$ cat src/rtl/ttt_move_gen.sv
// Tic-tac-toe computer move generator: scans latched boards for a win, then a block,
// then a positional preference, one candidate per clock, answering via req/valid.
module ttt_move_gen #(
  parameter bit WIN_EN   = 1'b1,
  parameter bit BLOCK_EN = 1'b1
) (
  input  logic       i_clk,
  input  logic       i_reset,
  input  logic       i_req,
  input  logic [8:0] i_player_board,
  input  logic [8:0] i_computer_board,
  output logic       o_busy,
  output logic       o_move_valid,
  output logic [3:0] o_move_idx,
  output logic [8:0] o_move_onehot,
  output logic       o_no_move,
  output logic       o_err
);

  localparam logic [2:0] ST_IDLE  = 3'd0;
  localparam logic [2:0] ST_WIN   = 3'd1;
  localparam logic [2:0] ST_BLOCK = 3'd2;
  localparam logic [2:0] ST_PREF  = 3'd3;
  localparam logic [2:0] ST_RESP  = 3'd4;

  localparam logic [2:0] ST_FIRST     = WIN_EN ? ST_WIN : (BLOCK_EN ? ST_BLOCK : ST_PREF);
  localparam logic [2:0] ST_AFTER_WIN = BLOCK_EN ? ST_BLOCK : ST_PREF;

  // Three cell indices of line k, packed {a, b, c}.
  function automatic logic [11:0] line_cells(input logic [2:0] k);
    case (k)
      3'd0:    line_cells = {4'd0, 4'd1, 4'd2};
      3'd1:    line_cells = {4'd3, 4'd4, 4'd5};
      3'd2:    line_cells = {4'd6, 4'd7, 4'd8};
      3'd3:    line_cells = {4'd0, 4'd3, 4'd6};
      3'd4:    line_cells = {4'd1, 4'd4, 4'd7};
      3'd5:    line_cells = {4'd2, 4'd5, 4'd8};
      3'd6:    line_cells = {4'd0, 4'd4, 4'd8};
      default: line_cells = {4'd2, 4'd4, 4'd6};
    endcase
  endfunction

  function automatic logic [3:0] pref_cell(input logic [3:0] k);
    case (k)
      4'd0:    pref_cell = 4'd4;
      4'd1:    pref_cell = 4'd0;
      4'd2:    pref_cell = 4'd2;
      4'd3:    pref_cell = 4'd6;
      4'd4:    pref_cell = 4'd8;
      4'd5:    pref_cell = 4'd1;
      4'd6:    pref_cell = 4'd3;
      4'd7:    pref_cell = 4'd5;
      default: pref_cell = 4'd7;
    endcase
  endfunction

  logic [2:0] r_state;
  logic [3:0] r_cnt;
  logic [8:0] r_p;
  logic [8:0] r_c;
  logic [3:0] r_move_idx;
  logic [8:0] r_move_onehot;
  logic       r_no_move;
  logic       r_err;

  logic [2:0]  w_state_nxt;
  logic [3:0]  w_cnt_nxt;
  logic [8:0]  w_p_nxt;
  logic [8:0]  w_c_nxt;
  logic [3:0]  w_move_idx_nxt;
  logic [8:0]  w_move_onehot_nxt;
  logic        w_no_move_nxt;
  logic        w_err_nxt;

  logic [8:0]  w_empty;
  logic [8:0]  w_own;
  logic        w_overlap;
  logic [11:0] w_line;
  logic [3:0]  w_a;
  logic [3:0]  w_b;
  logic [3:0]  w_c3;
  logic        w_hit_ab;
  logic        w_hit_ac;
  logic        w_hit_bc;
  logic        w_hit;
  logic [3:0]  w_hit_cell;
  logic [3:0]  w_pref;

  assign w_empty   = ~(r_p | r_c);
  assign w_own     = (r_state == ST_BLOCK) ? r_p : r_c;
  assign w_overlap = |(r_p & r_c);
  assign w_line    = line_cells(r_cnt[2:0]);
  assign w_a       = w_line[11:8];
  assign w_b       = w_line[7:4];
  assign w_c3      = w_line[3:0];

  // A hit is two owned cells plus an empty third; the empty one is the move.
  assign w_hit_ab   = w_own[w_a] & w_own[w_b] & w_empty[w_c3];
  assign w_hit_ac   = w_own[w_a] & w_own[w_c3] & w_empty[w_b];
  assign w_hit_bc   = w_own[w_b] & w_own[w_c3] & w_empty[w_a];
  assign w_hit      = w_hit_ab | w_hit_ac | w_hit_bc;
  assign w_hit_cell = w_hit_ab ? w_c3 : (w_hit_ac ? w_b : w_a);
  assign w_pref     = pref_cell(r_cnt);

  always_comb begin
    w_state_nxt       = r_state;
    w_cnt_nxt         = r_cnt;
    w_p_nxt           = r_p;
    w_c_nxt           = r_c;
    w_move_idx_nxt    = r_move_idx;
    w_move_onehot_nxt = r_move_onehot;
    w_no_move_nxt     = r_no_move;
    w_err_nxt         = r_err;
    case (r_state)
      ST_IDLE: begin
        if (i_req) begin
          w_p_nxt           = i_player_board;
          w_c_nxt           = i_computer_board;
          w_cnt_nxt         = 4'd0;
          w_move_idx_nxt    = 4'd0;
          w_move_onehot_nxt = 9'd0;
          w_no_move_nxt     = 1'b0;
          w_err_nxt         = 1'b0;
          w_state_nxt       = ST_FIRST;
        end
      end
      ST_WIN, ST_BLOCK: begin
        if (w_overlap) begin
          w_err_nxt     = 1'b1;
          w_no_move_nxt = 1'b1;
          w_state_nxt   = ST_RESP;
        end else if (w_hit) begin
          w_move_idx_nxt    = w_hit_cell;
          w_move_onehot_nxt = 9'd1 << w_hit_cell;
          w_state_nxt       = ST_RESP;
        end else if (r_cnt == 4'd7) begin
          w_cnt_nxt   = 4'd0;
          w_state_nxt = (r_state == ST_WIN) ? ST_AFTER_WIN : ST_PREF;
        end else begin
          w_cnt_nxt = r_cnt + 4'd1;
        end
      end
      ST_PREF: begin
        if (w_overlap) begin
          w_err_nxt     = 1'b1;
          w_no_move_nxt = 1'b1;
          w_state_nxt   = ST_RESP;
        end else if (w_empty[w_pref]) begin
          w_move_idx_nxt    = w_pref;
          w_move_onehot_nxt = 9'd1 << w_pref;
          w_state_nxt       = ST_RESP;
        end else if (r_cnt == 4'd8) begin
          w_no_move_nxt = 1'b1;
          w_state_nxt   = ST_RESP;
        end else begin
          w_cnt_nxt = r_cnt + 4'd1;
        end
      end
      ST_RESP: begin
        w_cnt_nxt   = 4'd0;
        w_state_nxt = ST_IDLE;
      end
      default: begin
        w_cnt_nxt   = 4'd0;
        w_state_nxt = ST_IDLE;
      end
    endcase
  end

  always_ff @(posedge i_clk) begin
    if (i_reset) begin
      r_state       <= ST_IDLE;
      r_cnt         <= 4'd0;
      r_p           <= 9'd0;
      r_c           <= 9'd0;
      r_move_idx    <= 4'd0;
      r_move_onehot <= 9'd0;
      r_no_move     <= 1'b0;
      r_err         <= 1'b0;
    end else begin
      r_state       <= w_state_nxt;
      r_cnt         <= w_cnt_nxt;
      r_p           <= w_p_nxt;
      r_c           <= w_c_nxt;
      r_move_idx    <= w_move_idx_nxt;
      r_move_onehot <= w_move_onehot_nxt;
      r_no_move     <= w_no_move_nxt;
      r_err         <= w_err_nxt;
    end
  end

  assign o_busy        = (r_state == ST_WIN) || (r_state == ST_BLOCK) || (r_state == ST_PREF);
  assign o_move_valid  = (r_state == ST_RESP);
  assign o_move_idx    = r_move_idx;
  assign o_move_onehot = r_move_onehot;
  assign o_no_move     = r_no_move;
  assign o_err         = r_err;

endmodule
$ cat config.mk
export PLATFORM = asap7
export DESIGN_NAME = ttt_move_gen
export DESIGN_NICKNAME = d
export VERILOG_FILES = /design/src/rtl/ttt_move_gen.sv
export SDC_FILE = /design/constraint.sdc
export NUM_CORES = 1
export LEC_CHECK = 0
export BUFFER_PORTS_ARGS = -buffer_cell BUFx2_ASAP7_75t_R
export CELL_PAD_IN_SITES_DETAIL_PLACEMENT = 0
export CELL_PAD_IN_SITES_GLOBAL_PLACEMENT = 2
export CORE_AREA = 0.8 0.8 11.4 13.7
export CORNER = TC
export DETAILED_ROUTE_END_ITERATION = 10
export DIE_AREA = 0 0 12.2 14.5
export MAX_ROUTING_LAYER = M5
export PLACE_DENSITY = 0.82
export SLEW_MARGIN = 20
export SYNTH_ARGS = -nofsm -noshare
export SYNTH_HDL_FRONTEND = slang
export SYNTH_SLANG_ARGS = --single-unit
$ cat constraint.sdc
# times in ps, capacitances in fF
create_clock -name i_clk -period 520 [get_ports i_clk]
set_input_delay 0 -clock i_clk [delete_from_list [all_inputs] [get_ports i_clk]]
set_output_delay 0 -clock i_clk [all_outputs]
set_load 2 [all_outputs]
==> impl_results.md, run 1 <==
* Worst hold path class: in2reg
* Synth Register Bits at 44
* Worst hold path startpoint: i_player_board[5]
* Setup_tns at 0 ps
* CP Class: reg2reg
* Vias in the first global route at 3865
* Max-cap violations at 0
* Worst Hold Path Cells at 4
* Distinct cells, synth at 44
* F_max at 2.14 GHz
* M4 Usage GRT at 1.33%
* Final setup violation count at 0
* Die Y-Extent at 14.5 um
* Setup WS post-layout at 53.3 ps
* Total Power at 0.000608 W
* Most Crowded Layer GR: M3
* Crit path max-delay cell type: DFFHQNx1
* Slew Limit Fails at 0
* Clock transition at path regs at 30 ps
* Place WS at 59.9 ps
* Vias/cell at 7.03
* CTS buffer count at 5
* Worst Tran Pin Value at 189 ps
* Status: complete, no violations
* PostCTS Resize Cnt at 0
* Post-CTS Setup Bufs at 0
* Ys flop type: DFFHQNx1
* Starting Density at 38.0%
* Yosys Warn Count at 1
* Asr flop ratio synth at 0%
* Reg2Reg Depth at 10
* CP Cell Sequence: INVx2, OR4x1, OA31x2, AO222x2, AOI21x1, AO32x1, AO31x2, AND4x1, OA21x2, AO21x2
* Avg Cell Area, Syn at 0.121 sq um
* Port buffer count at 37
* Detailed Route WL at 1.25 mm
* Remaining global-route overflow at 0
* Clock buffer depth at 2
* Share of layout cells above drive strength 1 at 44.4%
* DR vias at 4138
* RSZ-0062 raised after global routing: no
* DRC errors left at 0
* Area growth syn-to-layout at 15.6%
* Final clock skew at 4.72 ps
* Crit path max-delay family: compound AO/OA/AOI/OAI gates
* GR Util M2 at 16.8%
* Drt first pass iters at 4
* H-tree levels at 2
* P_leak at 52.1 nW
* Max_slew headroom at 40.9%
* Die area at 177 sq um
* Hold violation count in the final report at 0
* Routed Antenna Nets at 0
* Total track usage at 11.1%
* Worst Path Max Fanout at 11
* Critical R2R Launch: r_cnt[0]$_SDFFE_PP0P_
* Gpl congestion at 0.704
* Worst EP required at 569 ps
* Initial DRC count at 135
* Row count at 47
* Synthesized area at 51.0 sq um
* DP HPWL at 957 um
* First-pass GRT wire length at 1.92 mm
* Sinks on the clock net at 44
* Number of placed I/O pins at 38
* Avg WL per Cell at 2.12 um
* Crit path DAT at 516 ps
* Post-Syn Nets at 442
* NumNets Final at 515
* Startpoint types: flip-flop
* Bufs and invs on worst path at 1
* Die Width at 12.2 um
* TritonCTS clock tree: done
* # diodes at 0
* Max incr delay on CP at 101 ps
* Final worst-path cycle share at 89.8%
* CTS Root Cell: BUFx4
* M3 Use GR at 20.4%
* Worst skew pair latency at 61 ps
* Largest net degree at the start of global routing at 34
* Sequential share of the synthesized area at 25.2%
* Peak VDD IR at 2990 uV
* Core ar. at 134 sq um
* Cts hold-fix bufs at 39
* Worst Setup End Kind: flip-flop
* PwrDens at 10300 mW/mm^2
* Period minus WS final at 467 ps
* Dpl cells at 536
* Crit path launch: r_cnt[0]$_SDFFE_PP0P_
* Worst path depth at 10
* Post-Layout Cell Count at 589
* Post-synthesis instance total at 421
==> per-stage QoR <==
stage | hold WS (ps) | area, sq um | utilization (%)
after floorplan | 19.4 | 51.0 | -
after global placement | 35.6 | 54.7 | 40.8
after detailed placement | 35.8 | 54.7 | 40.8
after CTS | 0.808 | 58.4 | 43.5
after global routing | 0.114 | 59.0 | 43.9
final | 0.534 | 59.0 | 43.9
==> power breakdown <==
part | total [W] | leakage (nW) | switching, W | internal (W)
Clock | 0.0000598 | 0.938 | 0.0000367 | 0.0000230
Sequential | 0.000164 | 9.81 | 0.0000283 | 0.000136
Combinational | 0.000385 | 41.3 | 0.000205 | 0.000180
==> path summary, 6_finish.rpt <==
check                                                      to  slack (ps)
worst max-delay path            o_move_onehot[2]$_SDFFE_PP0P_          53
worst min-delay path                      r_p[5]$_SDFFE_PP0P_         0.5
worst max register to register  o_move_onehot[2]$_SDFFE_PP0P_          53
worst min register to register  o_move_onehot[0]$_SDFFE_PP0P_          51
==> sequential cells by signal (all words and copies together) (netlist names), named ones only <==
signal,count
r_c,9
o_no_move,1
r_state,3
o_err,1
r_p,9
o_move_idx,4
r_cnt,4
o_move_onehot,9
==> cell usage in the layout (no fill, tap or decap), types with 4 or more instances in the layout <==
master,instances
BUFx3,6
AO221x1,5
OAI21x1,9
AO32x1,9
INVx2,4
OA21x2,21
INVx1,31
BUFx4,5
OAI22x1,6
AO21x1,18
NOR2x1,16
NAND2x1,58
AND3x1,23
OR3x1,20
OR2x2,20
BUFx2,80
OA31x2,4
OA22x2,4
AND2x2,14
AOI21x1,11
DFFHQNx1,44
OA211x2,29
AND4x1,8
==> synthesized netlist by cell type, drive strengths merged (11+ instances only) <==
library cell,instances,share of area [%]
NAND2,61,11
DFFHQN,44,25
INV,35,3.1
OA211,29,6.6
AND3,23,3.9
BUF,23,4.7
OR3,23,4.0
AO21,21,3.7
OA21,21,4.2
OR2,20,3.4
AND2,17,3.3
NOR2,16,2.7
AOI21,11,2.5
==> worst register-to-register path: stages (launching register included) <==
cell,delay (ps)
DFFHQNx1,101
INVx2,49
OR4x1,45
OA31x2,28
AO222x2,44
AOI21x1,25
AO32x1,38
AO31x2,40
AND4x1,41
OA21x2,26
AO21x2,20
==> cell families (layout without fill, tap and decap cells) <==
| family | after synthesis | after routing | share of synthesized area (%) |
|---|---|---|---|
| simple gates | 178 | 178 | 32.4 |
| compound gates | 135 | 135 | 32.7 |
| flops | 44 | 44 | 25.2 |
| xor+xnor | 6 | 6 | 1.89 |
| buf+inv | 58 | 132 | 7.78 |
==> cell type report <==
cell class	instances	area [sq um]
fillers	725	75.3
multi-input cells	319	34.2
flip-flops and latches	44	12.8
repair buffers	89	6.79
well taps	94	2.74
inverters	35	1.59
clock buffers	6	0.627
clock inverters	2	0.175
==> routing by layer <==
metal	part of all wire, %	routed length [um]
M2	36	447
M3	56	696
M4	5.7	71
M5	2.8	35
M6	0	0
M7	0	0
Note: power is estimated with default switching activity, not from simulation.
==> run 2, diff against run 1 <==
Settings changed: REMOVE_ABC_BUFFERS set to 1.
==> impl_results.md, run 2 (synthesized netlist as in run 1, its figures left out) <==
* Status: complete, no violations
* Setup crit end: o_move_onehot[3]$_SDFFE_PP0P_
* Worst Tran Pin Value at 182 ps (-6.52 ps)
* Starting Density at 38.0% (unchanged)
* DR vias at 4173 (+0.85%)
* Total track usage at 10.8% (-0.22 points)
* Peak VDD IR at 3070 uV (+2.7%)
* Worst Setup End Kind: flip-flop
* Worst path depth at 10 (unchanged)
* Clock buffer depth at 2 (unchanged)
* Avg WL per Cell at 2.06 um (-2.9%)
* Placed Area at 54.7 sq um (-0.11%)
* Number of placed I/O pins at 38 (unchanged)
* Share of layout cells above drive strength 1 at 44.0% (-0.45 points)
* Most common cell after layout, fill and taps aside: BUFx2
* Routed Antenna Nets at 0 (unchanged)
* Setup_tns at 0 ps (unchanged)
* CTS Root Cell: BUFx4
* Detailed Route WL at 1.21 mm (-3.6%)
* Core ar. at 134 sq um (unchanged)
* Die Y-Extent at 14.5 um (unchanged)
* Drt first pass iters at 4 (unchanged)
* Die area at 177 sq um (unchanged)
* Vias in the first global route at 3806 (-1.5%)
* Largest net degree at the start of global routing at 36 (+5.9%)
* Register Area at 12.8 sq um (unchanged)
* Sinks on the clock net at 44 (unchanged)
* First-pass GRT wire length at 1.89 mm (-1.8%)
* Area of the multi-input gates at 34.2 sq um (unchanged)
* Final worst-path cycle share at 88.3% (-1.5 points)
* Crit Reg-Reg Endpoint: o_move_onehot[3]$_SDFFE_PP0P_
* Critical R2R Launch: r_cnt[0]$_SDFFE_PP0P_
* P_leak at 51.4 nW (-1.4%)
* Period minus WS final at 459 ps (-7.71 ps)
* Gpl congestion at 0.715 (+1.6%)
* Max incr delay on CP at 100 ps (about the same)
* Post-CTS Setup Bufs at 0 (unchanged)
* DP HPWL at 948 um (-0.90%)
* H-tree levels at 2 (unchanged)
* Worst skew pair latency at 59 ps (-2 ps)
* Vias/cell at 7.13 (+1.5%)
* Flop-to-flop setup slack at 61 ps (+8 ps)
* Remaining global-route overflow at 0 (unchanged)
* Filler instances at 700 (-3.4%)
* Crit path max-delay cell type: DFFHQNx1
* Max-cap violations at 0 (unchanged)
* Row count at 47 (unchanged)
* Initial DRC count at 103 (-24%)
* Bufs and invs on worst path at 1 (unchanged)
* Crit path launch: r_cnt[0]$_SDFFE_PP0P_
* Port buffer count at 37 (unchanged)
* Worst Path Max Fanout at 11 (unchanged)
* Area growth syn-to-layout at 14.8%
* RSZ-0062 raised after global routing: no
* F_max at 2.18 GHz (+1.7%)
* PwrDens at 10300 mW/mm^2 (+0.22%)
* Crit path DAT at 509 ps (-7 ps)
* NumNets Final at 511 (-0.78%)
* CP Cell Sequence: INVx2, OR4x1, OA31x2, AO222x2, AOI21x1, AO32x1, AO31x2, AND4x1, OA21x2, AO21x2
* Worst EP required at 570 ps (about the same)
* Most frequent cells in the layout: BUFx2 (79), NAND2x1 (58), DFFHQNx1 (44)
* # diodes at 0 (unchanged)
* Worst hold path class: in2reg
* Clock transition at path regs at 27 ps (-3 ps)
* TritonCTS clock tree: done
* Slew Limit Fails at 0 (unchanged)
* Hold violation count in the final report at 0 (unchanged)
* DRC errors left at 0 (unchanged)
* CP Class: reg2reg
* Reg2Reg Depth at 10 (unchanged)
* Startpoint types: flip-flop
* Max_slew headroom at 43.0% (+2.0 points)
* Final clock skew at 4.34 ps (-0.373 ps)
* Die Width at 12.2 um (unchanged)
* Crit path max-delay family: compound AO/OA/AOI/OAI gates
* Final setup violation count at 0 (unchanged)
* Design Area, Final at 58.5 sq um (-0.74%)
* CTS buffer count at 5 (unchanged)
[run 2: cell count changes in the layout (fill, tap and decap cells not counted), sizes merged]
cell  delta
BUF      -3
INV      -1
[run 2: worst reg2reg max path, delay by kind of cell, from the launching register on]
| family | cells | stage delay, ps |
|---|---|---|
| compound gates | 7 | 224 |
| flops | 1 | 100 |
| simple gates | 2 | 85 |
| buf+inv | 1 | 44 |
[run 2: worst min-delay path by stage]
stage | start | to | slack, ps | cells past startpoint
floorplan | i_reset | flip-flop | -5 | 1
global placement | i_req | o_no_move$_SDFFE_PP0P_ | 35 | 3
detailed placement | i_computer_board[7] | r_c[7]$_SDFFE_PP0P_ | 36 | 2
CTS | i_player_board[2] | r_p[2]$_SDFFE_PP0P_ | 2 | 4
global route | i_computer_board[5] | r_c[5]$_SDFFE_PP0P_ | 0.6 | 4
finish | i_computer_board[5] | r_c[5]$_SDFFE_PP0P_ | 3 | 4
[run 2: final cells by class]
class	count	share of cell area, %
Inverter	35	2.72
Clock buffer	7	1.35
Timing Repair Buffer	85	10.8
Multi-Input combinational cell	319	58.4
Clock inverter	1	0.125
Sequential cell	44	21.9
Tap cell	94	4.68
[run 2: where the power goes]
group / total (W) / switching, W / leakage (nW) / internal (W)
Clock: 0.0000617 / 0.0000335 / 1.05 / 0.0000282
Sequential: 0.000164 / 0.0000279 / 9.81 / 0.000136
Combinational: 0.000380 / 0.000203 / 40.5 / 0.000176
Total: 0.000605 / 0.000265 / 51.4 / 0.000340
[run 2: stage by stage]
step	power, W	setup WS (ps)	hold slack (ps)	std cells	util, %
3_5_place_dp	0.000540	63.0	35.9	536	40.7
5_1_grt	0.000627	49.7	0.647	585	43.6
2_1_floorplan	0.000484	33.4	-5.29	398	-
3_3_place_gp	0.000540	69.6	35.1	536	40.7
4_1_cts	0.000605	62.3	2.29	585	43.6
6_report	0.000605	61.0	2.89	585	43.6
[run 2: timing repair]
action	in CTS	in global routing
endpoints found under the hold margin	30	0
resized for setup	0	0
hold buffers	41	0
[run 2: layer usage]
layer,global-route usage (%),up-vias,wire length (um)
M1,-,1653,-
M2,17.1,2255,437
M3,19.4,235,666
M4,1.58,30,78
M5,1.81,0,23
M6,-,0,0
M7,-,-,0
==> run 3, diff against run 2 <==
Settings changed: ABC_AREA set to 1, CORE_AREA 0.8 0.8 11.4 13.7 to 0.8 0.8 11.9 14.3, DIE_AREA 0 0 12.2 14.5 to 0 0 12.7 15.1, PLACE_DENSITY 0.82 to 0.83.
==> impl_results.md, run 3 <==
* RSZ-0062 raised after global routing: no
* Largest area contributor in the netlist: DFFHQNx1
* Worst EP required at 568 ps (-2 ps)
* Commonest cells in the netlist: INVx1 (72), NAND2x1 (71), AOI21x1 (68)
* Final setup violation count at 0 (unchanged)
* Detailed Route WL at 1.21 mm (about the same)
* Worst hold path startpoint: i_player_board[0]
* Routed Antenna Nets at 0 (unchanged)
* # diodes at 0 (unchanged)
* Final worst-path cycle share at 94.9% (+6.6 points)
* DP HPWL at 973 um (+2.6%)
* Drt first pass iters at 4 (unchanged)
* Post-synthesis simple-gate area fraction at 32.2% (-0.27 points)
* Place WS at 28.6 ps (-34.4 ps)
* NumNets Final at 588 (+15%)
* Distinct cells, synth at 35 (-20%)
* TritonCTS clock tree: done
* Top cells by area, synth: DFFHQNx1 (23%), AOI21x1 (14%), NAND2x1 (11%)
* Worst Hold Path Cells at 4 (unchanged)
* M3 routed WL at 665 um (-0.15%)
* Reg2Reg Depth at 14 (+4)
* Crit path DAT at 541 ps (+32 ps)
* Crit Reg-Reg Endpoint: o_move_idx[2]$_SDFFE_PP0P_
* Flop-to-flop setup slack at 27 ps (-34 ps)
* H-tree levels at 2 (unchanged)
* Starting Density at 38.4% (+0.42 points)
* Area growth syn-to-layout at 15.6%
* Period minus WS final at 493 ps (+34.4 ps)
* Synth Register Bits at 44 (unchanged)
* CP Cell Sequence: AND2x2, NOR2x2, BUFx3, AOI21x1, OAI21x1, NAND3x2, NAND2x2, NOR2x2, AOI21x1, OAI21x1, NAND2x1, BUFx3, AND2x2, OA21x2
* PostCTS Resize Cnt at 0 (unchanged)
* Core ar. at 146 sq um (+9.0%)
* Worst Tran Pin Value at 196 ps (+13.7 ps)
* Clock transition at path regs at 25 ps (-2 ps)
* Post-synthesis instance total at 491 (+17%)
* M2 WL at 462 um (+5.7%)
* Avg WL per Cell at 1.81 um (-12%)
* Vias in the first global route at 4128 (+8.5%)
* Startpoint types: flip-flop
* Row count at 49 (+4.3%)
* Slew Limit Fails at 0 (unchanged)
* Crit path max-delay cell type: DFFHQNx1
* Yosys Warn Count at 1 (unchanged)
* Max incr delay on CP at 84 ps (-15 ps)
* Most frequent cells in the layout: BUFx2 (79), INVx1 (72), NAND2x1 (71)
* Hold violation count in the final report at 0 (unchanged)
* Ys flop type: DFFHQNx1
* Die Width at 12.7 um (+4.1%)
* Initial DRC count at 74 (-28%)
* Gpl congestion at 0.651 (-8.9%)
* Share of layout cells above drive strength 1 at 29.6% (-14 points)
* Status: complete, no violations
* Total track usage at 10.5% (-0.38 points)
* Asr flop ratio synth at 0% (unchanged)
* Max Used Layer: M5
* Die area at 192 sq um (+8.4%)
* CTS Root Cell: BUFx4
* Max-cap violations at 0 (unchanged)
* Worst skew pair latency at 59 ps (about the same)
* Vias/cell at 6.39 (-10%)
* Die Y-Extent at 15.1 um (+4.1%)
* Sinks on the clock net at 44 (unchanged)
* Remaining global-route overflow at 0 (unchanged)
* Clock buffer depth at 2 (unchanged)
* Worst Setup End Kind: flip-flop
* F_max at 2.03 GHz (-7.0%)
* P_leak at 54.0 nW (+5.2%)
* Synth top area share at 22.8% (-2.3 points)
* Setup WS post-layout at 26.6 ps (-34.4 ps)
* DR vias at 4256 (+2.0%)
* Sequential share of the synthesized area at 22.8% (-2.3 points)
* Largest net degree at the start of global routing at 30 (-17%)
* Max_slew headroom at 38.7% (-4.3 points)
* Compound-Gate Fraction of Synth Area at 34.7% (+2.0 points)
* Port buffer count at 37 (unchanged)
* Wire length on M4 at 52 um (-33%)
* Most frequent cell after synthesis: INVx1
* Synthesized area at 56.2 sq um (+10%)
* Number of placed I/O pins at 38 (unchanged)
* First-pass GRT wire length at 1.99 mm (+5.5%)
* Util after Layout at 44.4% (+0.80 points)
* Final clock skew at 3.44 ps (-0.902 ps)
* Post-synthesis xor/xnor area fraction at 0.856% (-1.0 points)
* Peak VDD IR at 4210 uV (+37%)
* Crit path max-delay family: simple AND/OR/NAND/NOR gates
* DRC errors left at 0 (unchanged)
* PwrDens at 14000 mW/mm^2 (+35%)
* Avg Cell Area, Syn at 0.115 sq um (-5.5%)
* Worst hold endpoint: r_p[0]$_SDFFE_PP0P_
* Worst Path Max Fanout at 13 (+2)
* Bufs and invs on worst path at 2 (+1)
* Most common cell after layout, fill and taps aside: BUFx2
* Worst hold path class: in2reg
* CP Class: reg2reg
* Critical R2R Launch: r_cnt[0]$_SDFFE_PP0P_
* CTS buffer count at 5 (unchanged)
* Adder-cell share of the synthesized area at 0% (unchanged)
* Largest family of logic cells by synthesized area: compound AO/OA/AOI/OAI gates
## run 3: cell count changes in the layout (fill, tap and decap cells not counted), sizes merged, moves of 13 or more
cell,delta
NAND2,+13
NAND3,+17
INV,+42
NOR2,+24
OR3,-17
AOI21,+57
OA21,-15
AND3,-16
OAI21,+39
OR2,-20
## run 3: metal layers
layer  up-vias  GRT usage (%)
M3         123           18.1
M7           -              -
M1        1769              -
M5           0           1.96
M6           0              -
M2        2341           16.7
M4          23           1.91
## run 3: through the flow
stage               instance area (sq um)  TNS [ps]  hold slack [ps]  total power [W]  cells
finish                               65.0         0             3.29         0.000907    666
global route                         65.0         0            0.106         0.000949    666
CTS                                  64.9         0             1.71         0.000911    665
detailed placement                   61.1         0             35.8         0.000846    617
global placement                     61.1         0             35.7         0.000844    617
floorplan                            54.4      -891            -5.29         0.000746    469
## run 3: worst max path at each step
stage                                  startpoint                       endpoint  slack (ps)  cells after the start
final                       r_cnt[0]$_SDFFE_PP0P_     o_move_idx[2]$_SDFFE_PP0P_          27                     14
after global routing      r_state[2]$_SDFFE_PP0P_                      flip-flop          10                     15
after CTS                   r_cnt[0]$_SDFFE_PP0P_     o_move_idx[2]$_SDFFE_PP0P_          29                     14
after detailed placement    r_cnt[0]$_SDFFE_PP0P_     o_move_idx[2]$_SDFFE_PP0P_          29                     14
after global placement      r_cnt[0]$_SDFFE_PP0P_     o_move_idx[2]$_SDFFE_PP0P_          36                     14
after floorplan           r_state[0]$_SDFFE_PP0P_  o_move_onehot[4]$_SDFFE_PP0P_         -73                     14
## run 3: tightest hold or removal path: stages
cell and delay, ps:
BUFx2 15, BUFx2 17, BUFx2 17, OA211x2 30
## run 3: cell type report
cell class	instances	area (sq um)
fillers	787	81.5
multi-input cells	348	38.1
flip-flops and latches	44	12.8
repair buffers	91	6.88
inverters	77	3.46
well taps	98	2.86
clock buffers	7	0.787
clock inverters	1	0.0729
## run 3: timing repair
item	4_1_cts	5_1_grt
setup buffers	0	0
endpoints found under the hold margin	32	1
hold buffers	40	1
## run 3: where the power goes
part / total [W] / switching [W] / internal, W
Combinational: 0.000664 / 0.000438 / 0.000226
Clock: 0.0000618 / 0.0000336 / 0.0000282
Sequential: 0.000182 / 0.0000327 / 0.000149
## run 3: cell families after synthesis
family,Yosys count
flops,44
xor+xnor,3
simple gates,175
buf+inv,99
compound gates,170
